<file path="config.mk">
export PLATFORM = asap7
export DESIGN_NAME = ram_stream_master
export DESIGN_NICKNAME = d
export VERILOG_FILES = /design/src/rtl/tinycpu_pkg.sv /design/src/rtl/byte_word_pack.sv /design/src/rtl/ram_stream_master.sv
export SDC_FILE = /design/constraint.sdc
export NUM_CORES = 1
export LEC_CHECK = 0
export BUFFER_PORTS_ARGS = -buffer_cell BUFx3_ASAP7_75t_R
export CAP_MARGIN = 10
export CELL_PAD_IN_SITES_DETAIL_PLACEMENT = 1
export CELL_PAD_IN_SITES_GLOBAL_PLACEMENT = 1
export CORE_MARGIN = 1
export CORE_UTILIZATION = 35
export CORNER = WC
export DETAILED_ROUTE_END_ITERATION = 7
export HOLD_SLACK_MARGIN = 12.0
export PLACE_DENSITY_LB_ADDON = 0.2
export SYNTH_ARGS = -nofsm -noshare
export SYNTH_HDL_FRONTEND = slang
export SYNTH_SLANG_ARGS = --single-unit
</file>
<file path="constraint.sdc">
# times in ps, capacitances in fF
create_clock -name clk -period 960 [get_ports clk]
set_input_delay 192 -clock clk [delete_from_list [all_inputs] [get_ports clk]]
set_output_delay 192 -clock clk [all_outputs]
set_load 10 [all_outputs]
</file>
<file path="src/rtl/tinycpu_pkg.sv">
// Shared tinycpu constants: RAM geometry defaults and the stream master FSM encoding.
package tinycpu_pkg;

  localparam int DEF_DWIDTH = 16;
  localparam int DEF_AWIDTH = 12;

  localparam logic [2:0] ST_IDLE      = 3'd0;
  localparam logic [2:0] ST_WR_HI     = 3'd1;
  localparam logic [2:0] ST_WR_LO     = 3'd2;
  localparam logic [2:0] ST_WR_COMMIT = 3'd3;
  localparam logic [2:0] ST_RD_ADDR   = 3'd4;
  localparam logic [2:0] ST_RD_CAP    = 3'd5;
  localparam logic [2:0] ST_RD_HI     = 3'd6;
  localparam logic [2:0] ST_RD_LO     = 3'd7;

  function automatic logic is_read_byte_state(input logic [2:0] st);
    return (st == ST_RD_HI) || (st == ST_RD_LO);
  endfunction

endpackage

</file>
<file path="src/rtl/byte_word_pack.sv">
// Word register that assembles two bytes (high first) into a word, or splits a
// captured word back into bytes with a hi/lo select.
module byte_word_pack #(
  parameter int DWIDTH = 16
) (
  input  logic              clk,
  input  logic              reset,
  input  logic              load_hi,
  input  logic              load_lo,
  input  logic              load_word,
  input  logic [7:0]        byte_in,
  input  logic [DWIDTH-1:0] word_in,
  input  logic              sel_lo,
  output logic [DWIDTH-1:0] word,
  output logic [7:0]        byte_out
);

  logic [DWIDTH-1:0] word_r;

  always_ff @(posedge clk) begin
    if (reset) begin
      word_r <= '0;
    end else if (load_word) begin
      word_r <= word_in;
    end else begin
      if (load_hi) word_r[DWIDTH-1 -: 8] <= byte_in;
      if (load_lo) word_r[7:0]           <= byte_in;
    end
  end

  assign word     = word_r;
  assign byte_out = sel_lo ? word_r[7:0] : word_r[DWIDTH-1 -: 8];

endmodule

</file>
<file path="src/rtl/ram_stream_master.sv">
// Host byte stream to tinycpu RAM bridge: block writes and block reads, one word
// (two bytes, high first) at a time.
module ram_stream_master
  import tinycpu_pkg::*;
#(
  parameter int DWIDTH = DEF_DWIDTH,
  parameter int AWIDTH = DEF_AWIDTH
) (
  input  logic              clk,
  input  logic              reset,
  input  logic              cmd_valid,
  output logic              cmd_ready,
  input  logic              cmd_write,
  input  logic [AWIDTH-1:0] cmd_addr,
  input  logic [AWIDTH-1:0] cmd_len,
  input  logic              in_valid,
  output logic              in_ready,
  input  logic [7:0]        in_data,
  output logic              out_valid,
  input  logic              out_ready,
  output logic [7:0]        out_data,
  output logic              busy,
  output logic              done,
  output logic              ram_load,
  output logic [AWIDTH-1:0] ram_addr,
  output logic [DWIDTH-1:0] ram_d,
  input  logic [DWIDTH-1:0] ram_q,
  output logic [2:0]        fsm_state
);

  // All handshakes: a transfer happens on a posedge where valid and ready are
  // both high; ready never looks at valid, and out_valid/out_data hold until taken.

  logic [2:0]        state;
  logic [AWIDTH-1:0] addr_r;
  logic [AWIDTH-1:0] cnt_r;
  logic              done_r;
  logic [DWIDTH-1:0] word;

  logic cmd_fire;
  logic in_fire;
  logic out_fire;
  logic last_word;

  assign cmd_ready = !reset && (state == ST_IDLE);
  assign in_ready  = !reset && ((state == ST_WR_HI) || (state == ST_WR_LO));
  assign out_valid = !reset && is_read_byte_state(state);
  assign busy      = !reset && (state != ST_IDLE);
  assign done      = !reset && done_r;
  // Gated so a reset edge can never turn into a RAM write.
  assign ram_load  = !reset && (state == ST_WR_COMMIT);
  assign ram_addr  = addr_r;
  assign ram_d     = word;
  assign fsm_state = state;

  assign cmd_fire  = cmd_valid && cmd_ready;
  assign in_fire   = in_valid && in_ready;
  assign out_fire  = out_valid && out_ready;
  assign last_word = (cnt_r == '0);

  byte_word_pack #(.DWIDTH(DWIDTH)) u_pack (
    .clk       (clk),
    .reset     (reset),
    .load_hi   (in_fire && (state == ST_WR_HI)),
    .load_lo   (in_fire && (state == ST_WR_LO)),
    .load_word (state == ST_RD_CAP),
    .byte_in   (in_data),
    .word_in   (ram_q),
    .sel_lo    (state == ST_RD_LO),
    .word      (word),
    .byte_out  (out_data)
  );

  always_ff @(posedge clk) begin
    if (reset) begin
      state  <= ST_IDLE;
      addr_r <= '0;
      cnt_r  <= '0;
      done_r <= 1'b0;
    end else begin
      done_r <= 1'b0;
      case (state)
        ST_IDLE: begin
          if (cmd_fire) begin
            addr_r <= cmd_addr;
            cnt_r  <= cmd_len;
            state  <= cmd_write ? ST_WR_HI : ST_RD_ADDR;
          end
        end
        ST_WR_HI: if (in_fire) state <= ST_WR_LO;
        ST_WR_LO: if (in_fire) state <= ST_WR_COMMIT;
        ST_WR_COMMIT: begin
          if (last_word) begin
            done_r <= 1'b1;
            state  <= ST_IDLE;
          end else begin
            addr_r <= addr_r + 1'b1;
            cnt_r  <= cnt_r - 1'b1;
            state  <= ST_WR_HI;
          end
        end
        // RAM registers q on the edge leaving RD_ADDR; it is captured leaving RD_CAP.
        ST_RD_ADDR: state <= ST_RD_CAP;
        ST_RD_CAP:  state <= ST_RD_HI;
        ST_RD_HI:   if (out_fire) state <= ST_RD_LO;
        ST_RD_LO: begin
          if (out_fire) begin
            if (last_word) begin
              done_r <= 1'b1;
              state  <= ST_IDLE;
            end else begin
              addr_r <= addr_r + 1'b1;
              cnt_r  <= cnt_r - 1'b1;
              state  <= ST_RD_ADDR;
            end
          end
        end
        default: state <= ST_IDLE;
      endcase
    end
  end

endmodule

</file>
==> results of run 1 <==
==> power breakdown <==
part           switching, mW  leakage [nW]  internal, mW
registers             0.0160           117        0.0654
logic                 0.0913           590        0.0627
clock network         0.0136          13.4        0.0116
==> cell families after synthesis <==
group                  after synthesis
XOR/XNOR                             3
flip-flops                          44
buffers and inverters              101
AND/OR/NAND/NOR                    142
AO/OA/AOI/OAI                      117
==> state kept, by name, indices dropped and copies added, names as in the netlist <==
name	cells
ram_addr	12
fsm_state	3
cnt_r	12
u_pack.word	16
done_r	1
==> worst register-to-register path: stages (launching register included) <==
cell,delay [ps]
DFFHQNx1_ASAP7_75t_R,151
NOR2x1_ASAP7_75t_R,87
OA211x2_ASAP7_75t_R,85
OR2x2_ASAP7_75t_R,92
NOR2x2_ASAP7_75t_R,90
OA211x2_ASAP7_75t_R,66
==> final cells by class <==
| type | count | share of cell area |
|---|---|---|
| inverters | 37 | 0.0313 |
| clock buffers | 7 | 0.0147 |
| flip-flops and latches | 44 | 0.239 |
| repair buffers | 102 | 0.165 |
| multi-input cells | 262 | 0.504 |
| well taps | 84 | 0.0457 |
==> metal layers <==
metal | part of all wire | vias to the layer above
M2 | 0.43 | 2062
M1 | - | 1485
M4 | 0.090 | 39
M5 | 0.025 | 0
M3 | 0.45 | 189
M6 | 0 | 0
M7 | 0 | -
==> how the worst max path moves through the flow <==
stage	endpoint	slack, ps
2_1_floorplan	in_ready	290
3_3_place_gp	busy	286
3_5_place_dp	busy	286
4_1_cts	out_data[7]	280
5_1_grt	out_data[7]	267
6_report	busy	285
==> placed cells by master, fill, tap and decap left out, drive strengths merged, types with 2 or more instances in the layout <==
cell,netlist,final
AND3,13,13
NAND2,12,12
NOR2,30,30
OAI21,2,2
OR4,3,3
XOR2,2,2
AO32,17,17
AOI211,6,6
AOI221,5,5
OR2,12,12
AND4,6,6
BUF,64,109
AND2,22,22
AND5,3,3
INV,37,37
AO22,6,6
DFFHQN,44,44
OA211,20,20
AO21,32,32
OR3,39,39
AOI21,11,11
OA21,15,15
==> flow_summary.yaml, run 1 <==
status:
  outcome: "finished clean"
clocking:
  clkTransAtPathRegs_ps: 39
  cts.repair_timing.setup_buffer_count: 0
  clock_tree.buffer_depth: 2
  tritoncts.num_buffers: 5
  clock_sink_count: 44
  ctsHoldBuffers: 0
  insertion_delay_of_the_later_clocked_pin_in_the_worst_skew_pair_ps: 82
  ctsResizeCount: 0
  cts_tree: "built"
  cts-root-buf: "BUFx4_ASAP7_75t_R"
  htree_levels: 2
global_route:
  globalRouteTotalUtil: 0.0753
  grt_util_m2: 0.182
  use_m3: 0.144
  maximum_number_of_pins_on_one_net_before_global_route_repair: 30
  globalRoute.busiestLayer: "M2"
  grt_first_pass_wirelength_mm: 1.80
  first_global_vias: 3595
  globalRoutem4Util: 0.0240
  grt.overflow.total: 0
synthesis:
  postSynth.asyncResetShare: 0
  count_of_distinct_cell_types_in_the_synthesized_netlist: 33
  post-synth-top-area-cell: "DFFHQNx1_ASAP7_75t_R"
  synth_top_cells_by_count: "44 x DFFHQNx1_ASAP7_75t_R, 39 x BUFx2_ASAP7_75t_R, 39 x OR3x1_ASAP7_75t_R"
  seq_area_frac_synth: 0.273
  post_synth_fa_ha_maj_area_fraction: 0
  largest_cells_by_area_after_synthesis: "DFFHQNx1_ASAP7_75t_R 27%, OR3x1_ASAP7_75t_R 7.3%, BUFx2_ASAP7_75t_R 6.1%"
  syn-num-nets: 461
  synth_warnings: 1
  yosys.cell_count.top_type: "DFFHQNx1_ASAP7_75t_R"
  mappedNetlistArea_um2: 47.0
  synth_compound_gate_area_share: 0.288
  synth_area_per_cell_um2: 0.115
  synth_simple_gate_area_frac: 0.276
  yosys_register_bits: 44
  synth_flop_cell: "DFFHQNx1_ASAP7_75t_R"
  syn-instance-count: 407
  synthXorXnorAreaFrac: 0.0102
  synth_top_area_share: 0.273
  largest_family_of_logic_cells_by_synthesized_area: "compound AO/OA/AOI/OAI gates"
setup_path:
  ff2ff_path_depth: 5
  worst_path_most_repeated_cell: "BUFx3_ASAP7_75t_R"
  cpMaxStageDelayCell: "INVx2_ASAP7_75t_R"
  critical_path_buf_inv_count: 3
  cell_chain_of_the_critical_path: "BUFx3, INVx2, AND2x2, BUFx3"
  path_max_fanout: 29
  r2r_start: "fsm_state[0]$_SDFFE_PP0P_"
  crit_arrival_ps: 483
  timing.critical_path.from_type: "primary input"
  regToRegEndpoint: "ram_addr[2]$_SDFFE_PP0P_"
  path_class: "in -> out"
  worst_setup_path_end_kind: "primary output"
  cp_slowest_stage_delay_ps: 95
  setup.worst_path.start: "reset"
  ff2ff_setup_slack_ps: 371
  cp.required_ps: 768
  timing.critical_path.depth: 4
  timing.critical_path.max_delay_family: "buffers and inverters"
layout:
  final_net_count: 506
  final-instance-count-excl-fill: 536
  final-seq-area_um2: 12.8
  fin_util: 0.409
  final.fill_count: 879
  fraction_of_final_layout_cells_sized_beyond_drive_strength_1: 0.416
  insertedDiodeCount: 0
  areaGrowthSynthToFinish_pct: 14.1
  layout.cell_area.non_filler_um2: 53.6
  multi_input_area_um2: 27.0
place:
  finalWeightedCongestion: 0.548
  hpwlAfterDp_um: 826
  placement.cell_area_um2: 52.8
  io_buffers: 98
  placement.setup.worst_slack_ps: 286
  placed_cells_incl_taps: 529
timing:
  max-slew-margin-rel: 0.146
  maxClockFrequency_mhz: 1480
  worst_hold_slack_ps: 97.8
  final.min_clock_period_ps: 675
  final_report_hold_violation_count: 0
  timing.clock.skew_ps: 5.65
  final_max_slew_viol_count: 0
  fin_ws_ps: 285
  tns_ps: 0
  max_slew.worst_pin.slew_ps: 273
  finalSetupViolCount: 0
  final_min_period_over_clock_period: 0.703
  setup_repair_after_global_routing_missed_its_margin: "no"
power:
  power_density_over_the_cells_nw_per_um2: 4880
  cellLeakagePower_nw: 720
  ir_drop_uv: 1090
  post-layout-total-power_mw: 0.261
routing:
  avgViaCountPerCell: 7.04
  route.vias.total: 3775
  final_antenna_net_count: 0
  drt_first_pass_iters: 4
  drc: 0
  detail_route.iter0.violations: 81
  finalWirelength_mm: 1.15
  drt-m2-wl_um: 500
  m3RoutedLength_um: 518
  m4_wirelength_um: 104
  post_drt_wl_per_cell_um: 2.15
floorplan:
  floorplan.rows: 42
  top_level_ports: 99
  horiz_die_dim_um: 13.6
  die_area_um2: 185
  die_y_um: 13.6
  core_region_area_um2: 131
  floorplan.initialDensity: 0.358
worst_hold_path:
  min_path_type: "reg -> reg"
  hold_start: "ram_addr[3]$_SDFFE_PP0P_"
  hold-path-cell-count: 1
  min_delay_worst_endpoint: "ram_addr[3]$_SDFFE_PP0P_"
run:
  max_cap_violations: 0
No activity file was read; power rests on OpenSTA's default activity.
==> run 2: changes to the inputs <==
Clock period 960 ps to 640 ps, I/O delays scaled along.
==> run 2 against run 1 <==
  * Via count decreased by 1.7%
  * First-iteration DRC count decreased by 9.9%
  * Sequential power increased by 50%
  * Sequential share of layout area decreased by 0.11 points
  * Final cell count increased by 0.75%
  * Utilization increased by 0.19 points
  * Clock skew increased by 0.61 ps
  * Flip-flop and latch count unchanged
  * Routed wire length decreased by 0.17%
  * Setup slack got worse by 220 ps
  * Die area unchanged
==> flow_summary.yaml, run 2 (synthesized netlist as in run 1, its figures left out) <==
place:
  placement.setup.worst_slack_ps: 90.8
  io_buffers: 98
  hpwlAfterDp_um: 836
  finalWeightedCongestion: 0.549
power:
  cellInternalPower_mw: 0.207
  combPwrFrac: 0.599
  power_density_over_the_cells_nw_per_um2: 7290
  power.share.switching: 0.470
  netSwitchingPower_mw: 0.185
  p_clk_frac: 0.090
  ir_drop_uv: 1830
  cellLeakagePower_nw: 725
  sequential_share_of_power: 0.310
routing:
  drt-m2-wl_um: 473
  detail_route.iter0.violations: 73
  m4_wirelength_um: 111
  post_drt_wl_per_cell_um: 2.13
  avgViaCountPerCell: 6.87
  finalWirelength_mm: 1.15
  m3RoutedLength_um: 527
  route.vias.total: 3709
  drc: 0
  drt_first_pass_iters: 2
  final_antenna_net_count: 0
setup_path:
  path_max_fanout: 11
  crit_arrival_ps: 450
  cp.required_ps: 512
  path_class: "reg -> out"
  timing.critical_path.from_type: "register"
  worst_setup_path_end_kind: "primary output"
clocking:
  ctsResizeCount: 0
  tritoncts.num_buffers: 5
  htree_levels: 2
  cts.repair_timing.setup_buffer_count: 0
  clock_sink_count: 44
  insertion_delay_of_the_later_clocked_pin_in_the_worst_skew_pair_ps: 85
  cts_tree: "built"
  cts-root-buf: "BUFx4_ASAP7_75t_R"
  ctsHoldBuffers: 0
  clock_tree.buffer_depth: 2
  clkTransAtPathRegs_ps: 40
floorplan:
  top_level_ports: 99
  floorplan.initialDensity: 0.358
  die_area_um2: 185
  horiz_die_dim_um: 13.6
  die_y_um: 13.6
  core_region_area_um2: 131
  floorplan.rows: 42
timing:
  max-slew-margin-rel: 0.314
  final_min_period_over_clock_period: 0.903
  final_max_slew_viol_count: 0
  tns_ps: 0
  setup_repair_after_global_routing_missed_its_margin: "no"
  timing.clock.skew_ps: 6.25
  final.min_clock_period_ps: 578
  maxClockFrequency_mhz: 1730
  fin_ws_ps: 61.8
  finalSetupViolCount: 0
  max_slew.worst_pin.slew_ps: 220
  final_report_hold_violation_count: 0
layout:
  final_net_count: 509
  largest_register_ffs: 16
  layout.cells.most_common: "BUFx3_ASAP7_75t_R"
  layout.cells.most_common_list: "99 x BUFx3_ASAP7_75t_R, 44 x DFFHQNx1_ASAP7_75t_R, 39 x OR3x1_ASAP7_75t_R"
  fin_util: 0.411
  insertedDiodeCount: 0
  areaGrowthSynthToFinish_pct: 14.6
  fraction_of_final_layout_cells_sized_beyond_drive_strength_1: 0.421
status:
  outcome: "finished clean"
global_route:
  maximum_number_of_pins_on_one_net_before_global_route_repair: 42
  globalRouteTotalUtil: 0.0762
  grt.overflow.total: 0
  grt_first_pass_wirelength_mm: 1.81
  first_global_vias: 3641
worst_hold_path:
  min_path_type: "in -> reg"
run:
  max_cap_violations: 0
==> run 2: cell count changes in the layout (fill, tap and decap cells not counted), sizes merged <==
cell	before	now
BUF	109	110
INV	37	40
==> run 2: worst paths after layout <==
| path | start | endpoint | slack [ps] | cells past startpoint |
|---|---|---|---|---|
| max | fsm_state[0]$_SDFFE_PP0P_ | out_data[7] | 62 | 4 |
| min | cmd_addr[5] | ram_addr[5]$_SDFFE_PP0P_ | 82 | 3 |
| max reg2reg | fsm_state[0]$_SDFFE_PP0P_ | ram_addr[2]$_SDFFE_PP0P_ | 92 | 5 |
| min reg2reg | ram_addr[3]$_SDFFE_PP0P_ | ram_addr[3]$_SDFFE_PP0P_ | 99 | 1 |
==> run 2: through the flow <==
step	hold WS (ps)	total power [mW]	std cells	area (µm²)
floorplan	92.2	0.343	407	47.0
global placement	99.1	0.359	532	53.1
detailed placement	98.5	0.361	532	53.1
CTS	80.7	0.395	540	53.8
global route	81.5	0.407	540	53.8
finish	82.1	0.393	540	53.8
==> run 2: routing by layer <==
layer	part of all wire	GRT usage
M6	0	0
M4	0.096	0.0231
M5	0.034	0.0193
M3	0.46	0.150
M7	0	0
M2	0.41	0.178
==> run 2: worst max-delay path, stage by stage (launching register included) <==
cell and delay [ps]:
DFFHQNx1_ASAP7_75t_R 149, NOR2x1_ASAP7_75t_R 63, AND2x2_ASAP7_75t_R 62, OA21x2_ASAP7_75t_R 45, BUFx3_ASAP7_75t_R 44
==> run 2: area by class of cell <==
cell class                 instances  area (µm²)
sequential                        44        12.8
tap                               84        2.45
multi-input combinational        262        27.0
timing repair buffer             105        9.17
clock buffer                       5       0.510
inverter                          37        1.68
fill                             893        77.2
clock inverter                     3       0.219
==> run 2: power by group through the flow <==
stage / logic (mW) / clock network (mW) / registers, mW
floorplan: 0.226 / 0 / 0.117
global placement: 0.235 / 0 / 0.125
detailed placement: 0.236 / 0 / 0.125
CTS: 0.237 / 0.0362 / 0.122
global route: 0.246 / 0.0380 / 0.124
finish: 0.235 / 0.0355 / 0.122
==> run 3: changes to the inputs <==
Settings changed: ABC_AREA set to 1.
==> run 3 against run 2 <==
  * Critical endpoint is now out_data[0]
  * Utilization grew 2.5 points
  * Critical path type unchanged
  * Total power grew 26%
  * Routed wire length grew 1.2%
  * Clock-buffer cell count grew 2
==> flow_summary.yaml, run 3 <==
status:
  outcome: "finished clean"
routing:
  post_drt_wl_per_cell_um: 1.93
  drt-m2-wl_um: 471
  detail_route.iter0.violations: 62
  drt_first_pass_iters: 2
  finalWirelength_mm: 1.17
  route.vias.total: 3856
  avgViaCountPerCell: 6.38
  final_antenna_net_count: 0
  route.top_layer_used: "M5"
  m4_wirelength_um: 77
  m3RoutedLength_um: 554
  drc: 0
clocking:
  clock_sink_count: 44
  clkTransAtPathRegs_ps: 40
  tritoncts.num_buffers: 5
  clock_tree.buffer_depth: 2
  insertion_delay_of_the_later_clocked_pin_in_the_worst_skew_pair_ps: 86
  ctsHoldBuffers: 0
  htree_levels: 2
  cts_tree: "built"
  cts-root-buf: "BUFx4_ASAP7_75t_R"
global_route:
  globalRouteTotalUtil: 0.0776
  grt.overflow.total: 0
  maximum_number_of_pins_on_one_net_before_global_route_repair: 27
  grt_first_pass_wirelength_mm: 1.89
  first_global_vias: 3889
floorplan:
  floorplan.initialDensity: 0.358
  horiz_die_dim_um: 13.8
  die_area_um2: 191
  floorplan.rows: 43
  top_level_ports: 99
  core_region_area_um2: 137
  die_y_um: 13.8
timing:
  maxClockFrequency_mhz: 1720
  final.min_clock_period_ps: 580
  max_slew.worst_pin.slew_ps: 264
  tns_ps: 0
  max-slew-margin-rel: 0.175
  final_min_period_over_clock_period: 0.906
  setup_repair_after_global_routing_missed_its_margin: "no"
  timing.clock.skew_ps: 5.05
  final_report_hold_violation_count: 0
  finalSetupViolCount: 0
  final_max_slew_viol_count: 0
setup_path:
  cp.required_ps: 512
  regToRegEndpoint: "u_pack.word[6]$_SDFFE_PP0P_"
  path_max_fanout: 16
  ff2ff_path_depth: 7
  worst_setup_path_end_kind: "primary output"
  timing.critical_path.from_type: "register"
  ff2ff_setup_slack_ps: 121
  path_class: "reg -> out"
  crit_arrival_ps: 452
  r2r_start: "fsm_state[0]$_SDFFE_PP0P_"
synthesis:
  synth_top_area_share: 0.262
  synth_top_cells_by_count: "64 x NAND2x1_ASAP7_75t_R, 52 x AOI21x1_ASAP7_75t_R, 50 x INVx1_ASAP7_75t_R"
  largest_cells_by_area_after_synthesis: "DFFHQNx1_ASAP7_75t_R 26%, AOI21x1_ASAP7_75t_R 12%, NAND2x1_ASAP7_75t_R 11%"
  synthXorXnorAreaFrac: 0.0131
  mappedNetlistArea_um2: 49.0
  syn-instance-count: 426
  synth_compound_gate_area_share: 0.355
  seq_area_frac_synth: 0.262
  largest_family_of_logic_cells_by_synthesized_area: "compound AO/OA/AOI/OAI gates"
  post_synth_fa_ha_maj_area_fraction: 0
  synth_flop_cell: "DFFHQNx1_ASAP7_75t_R"
  post-synth-top-area-cell: "DFFHQNx1_ASAP7_75t_R"
  syn-num-nets: 480
  synth_area_per_cell_um2: 0.115
  yosys_register_bits: 44
  count_of_distinct_cell_types_in_the_synthesized_netlist: 32
  synth_warnings: 1
  postSynth.asyncResetShare: 0
  yosys.cell_count.top_type: "NAND2x1_ASAP7_75t_R"
  synth_simple_gate_area_frac: 0.277
place:
  placement.cell_area_um2: 58.7
  hpwlAfterDp_um: 912
  io_buffers: 98
  finalWeightedCongestion: 0.564
layout:
  final_net_count: 571
  fraction_of_final_layout_cells_sized_beyond_drive_strength_1: 0.320
  multi_input_area_um2: 31.7
  layout.cells.most_common: "BUFx3_ASAP7_75t_R"
  layout.cells.most_common_list: "99 x BUFx3_ASAP7_75t_R, 63 x NAND2x1_ASAP7_75t_R, 52 x AOI21x1_ASAP7_75t_R"
  layout.cell_area.non_filler_um2: 59.6
  final-seq-area_um2: 12.8
  final.fill_count: 954
  areaGrowthSynthToFinish_pct: 21.7
  insertedDiodeCount: 0
  fin_util: 0.436
  largest_register_ffs: 16
power:
  post-layout-total-power_mw: 0.495
  ir_drop_uv: 2600
  power_density_over_the_cells_nw_per_um2: 8290
  cellLeakagePower_nw: 736
worst_hold_path:
  hold_start: "reset"
  min_delay_worst_endpoint: "fsm_state[2]$_SDFFE_PP0P_"
  hold-path-cell-count: 2
  min_path_type: "in -> reg"
run:
  max_cap_violations: 0
-- run 3: cells by family (layout without fill, tap and decap cells) --
kind of cell,after synthesis,count (layout)
AOI/OAI and AO/OA,159,159
xor gates and xnor gates,4,4
buffers and inverters,77,169
DFF,44,44
and+or+nand+nor,142,142
-- run 3: cell type report --
cell class                      instances  share of cell area
Sequential cell                        44               0.215
Tap cell                               86              0.0421
Inverter                               55              0.0433
Clock inverter                          1             0.00122
Timing Repair Buffer                  106               0.154
Clock buffer                            7              0.0132
Multi-Input combinational cell        305               0.531
-- run 3: power breakdown --
| part | switching [mW] | internal, mW | leakage (nW) | total (mW) |
|---|---|---|---|---|
| Clock | 0.0220 | 0.0179 | 14.5 | 0.0399 |
| Sequential | 0.0197 | 0.101 | 116 | 0.121 |
| Combinational | 0.230 | 0.104 | 605 | 0.334 |
-- run 3: what timing repair did --
item	in CTS	in global routing
resized for setup	0	1
hold endpoints to repair	0	0
setup endpoints to repair	0	8
setup buffers	0	0
-- run 3: metal layers --
| metal | vias up | global-route usage |
|---|---|---|
| M7 | - | 0 |
| M6 | 0 | 0 |
| M5 | 0 | 0.0293 |
| M4 | 68 | 0.0274 |
| M3 | 183 | 0.151 |
| M2 | 2045 | 0.171 |
| M1 | 1560 | - |
-- run 3: worst max-delay path by stage --
stage | slack, ps | start | endpoint | cells after the start
floorplan | 116 | fsm_state[0]$_SDFFE_PP0P_ | out_data[5] | 5
global placement | 118 | fsm_state[1]$_SDFFE_PP0P_ | out_data[0] | 5
detailed placement | 107 | fsm_state[1]$_SDFFE_PP0P_ | out_data[0] | 5
CTS | 5 | fsm_state[1]$_SDFFE_PP0P_ | out_data[0] | 5
global route | 35 | fsm_state[1]$_SDFFE_PP0P_ | out_data[5] | 5
finish | 60 | fsm_state[1]$_SDFFE_PP0P_ | out_data[0] | 5
-- run 3: per-stage QoR --
step | hold WS [ps] | std cells | setup slack [ps]
floorplan | 101 | 426 | 116
global placement | 97.7 | 596 | 118
detailed placement | 99.8 | 596 | 107
CTS | 70.7 | 604 | 4.83
global route | 68.9 | 604 | 34.8
finish | 73.4 | 604 | 60.3
-- run 3: worst max-delay path: stages, from the launching register on --
cell and delay (ps):
DFFHQNx1_ASAP7_75t_R 116, NOR2x1_ASAP7_75t_R 54, NAND2x2_ASAP7_75t_R 72, NOR2x1_ASAP7_75t_R 33
AO21x1_ASAP7_75t_R 37, BUFx3_ASAP7_75t_R 45
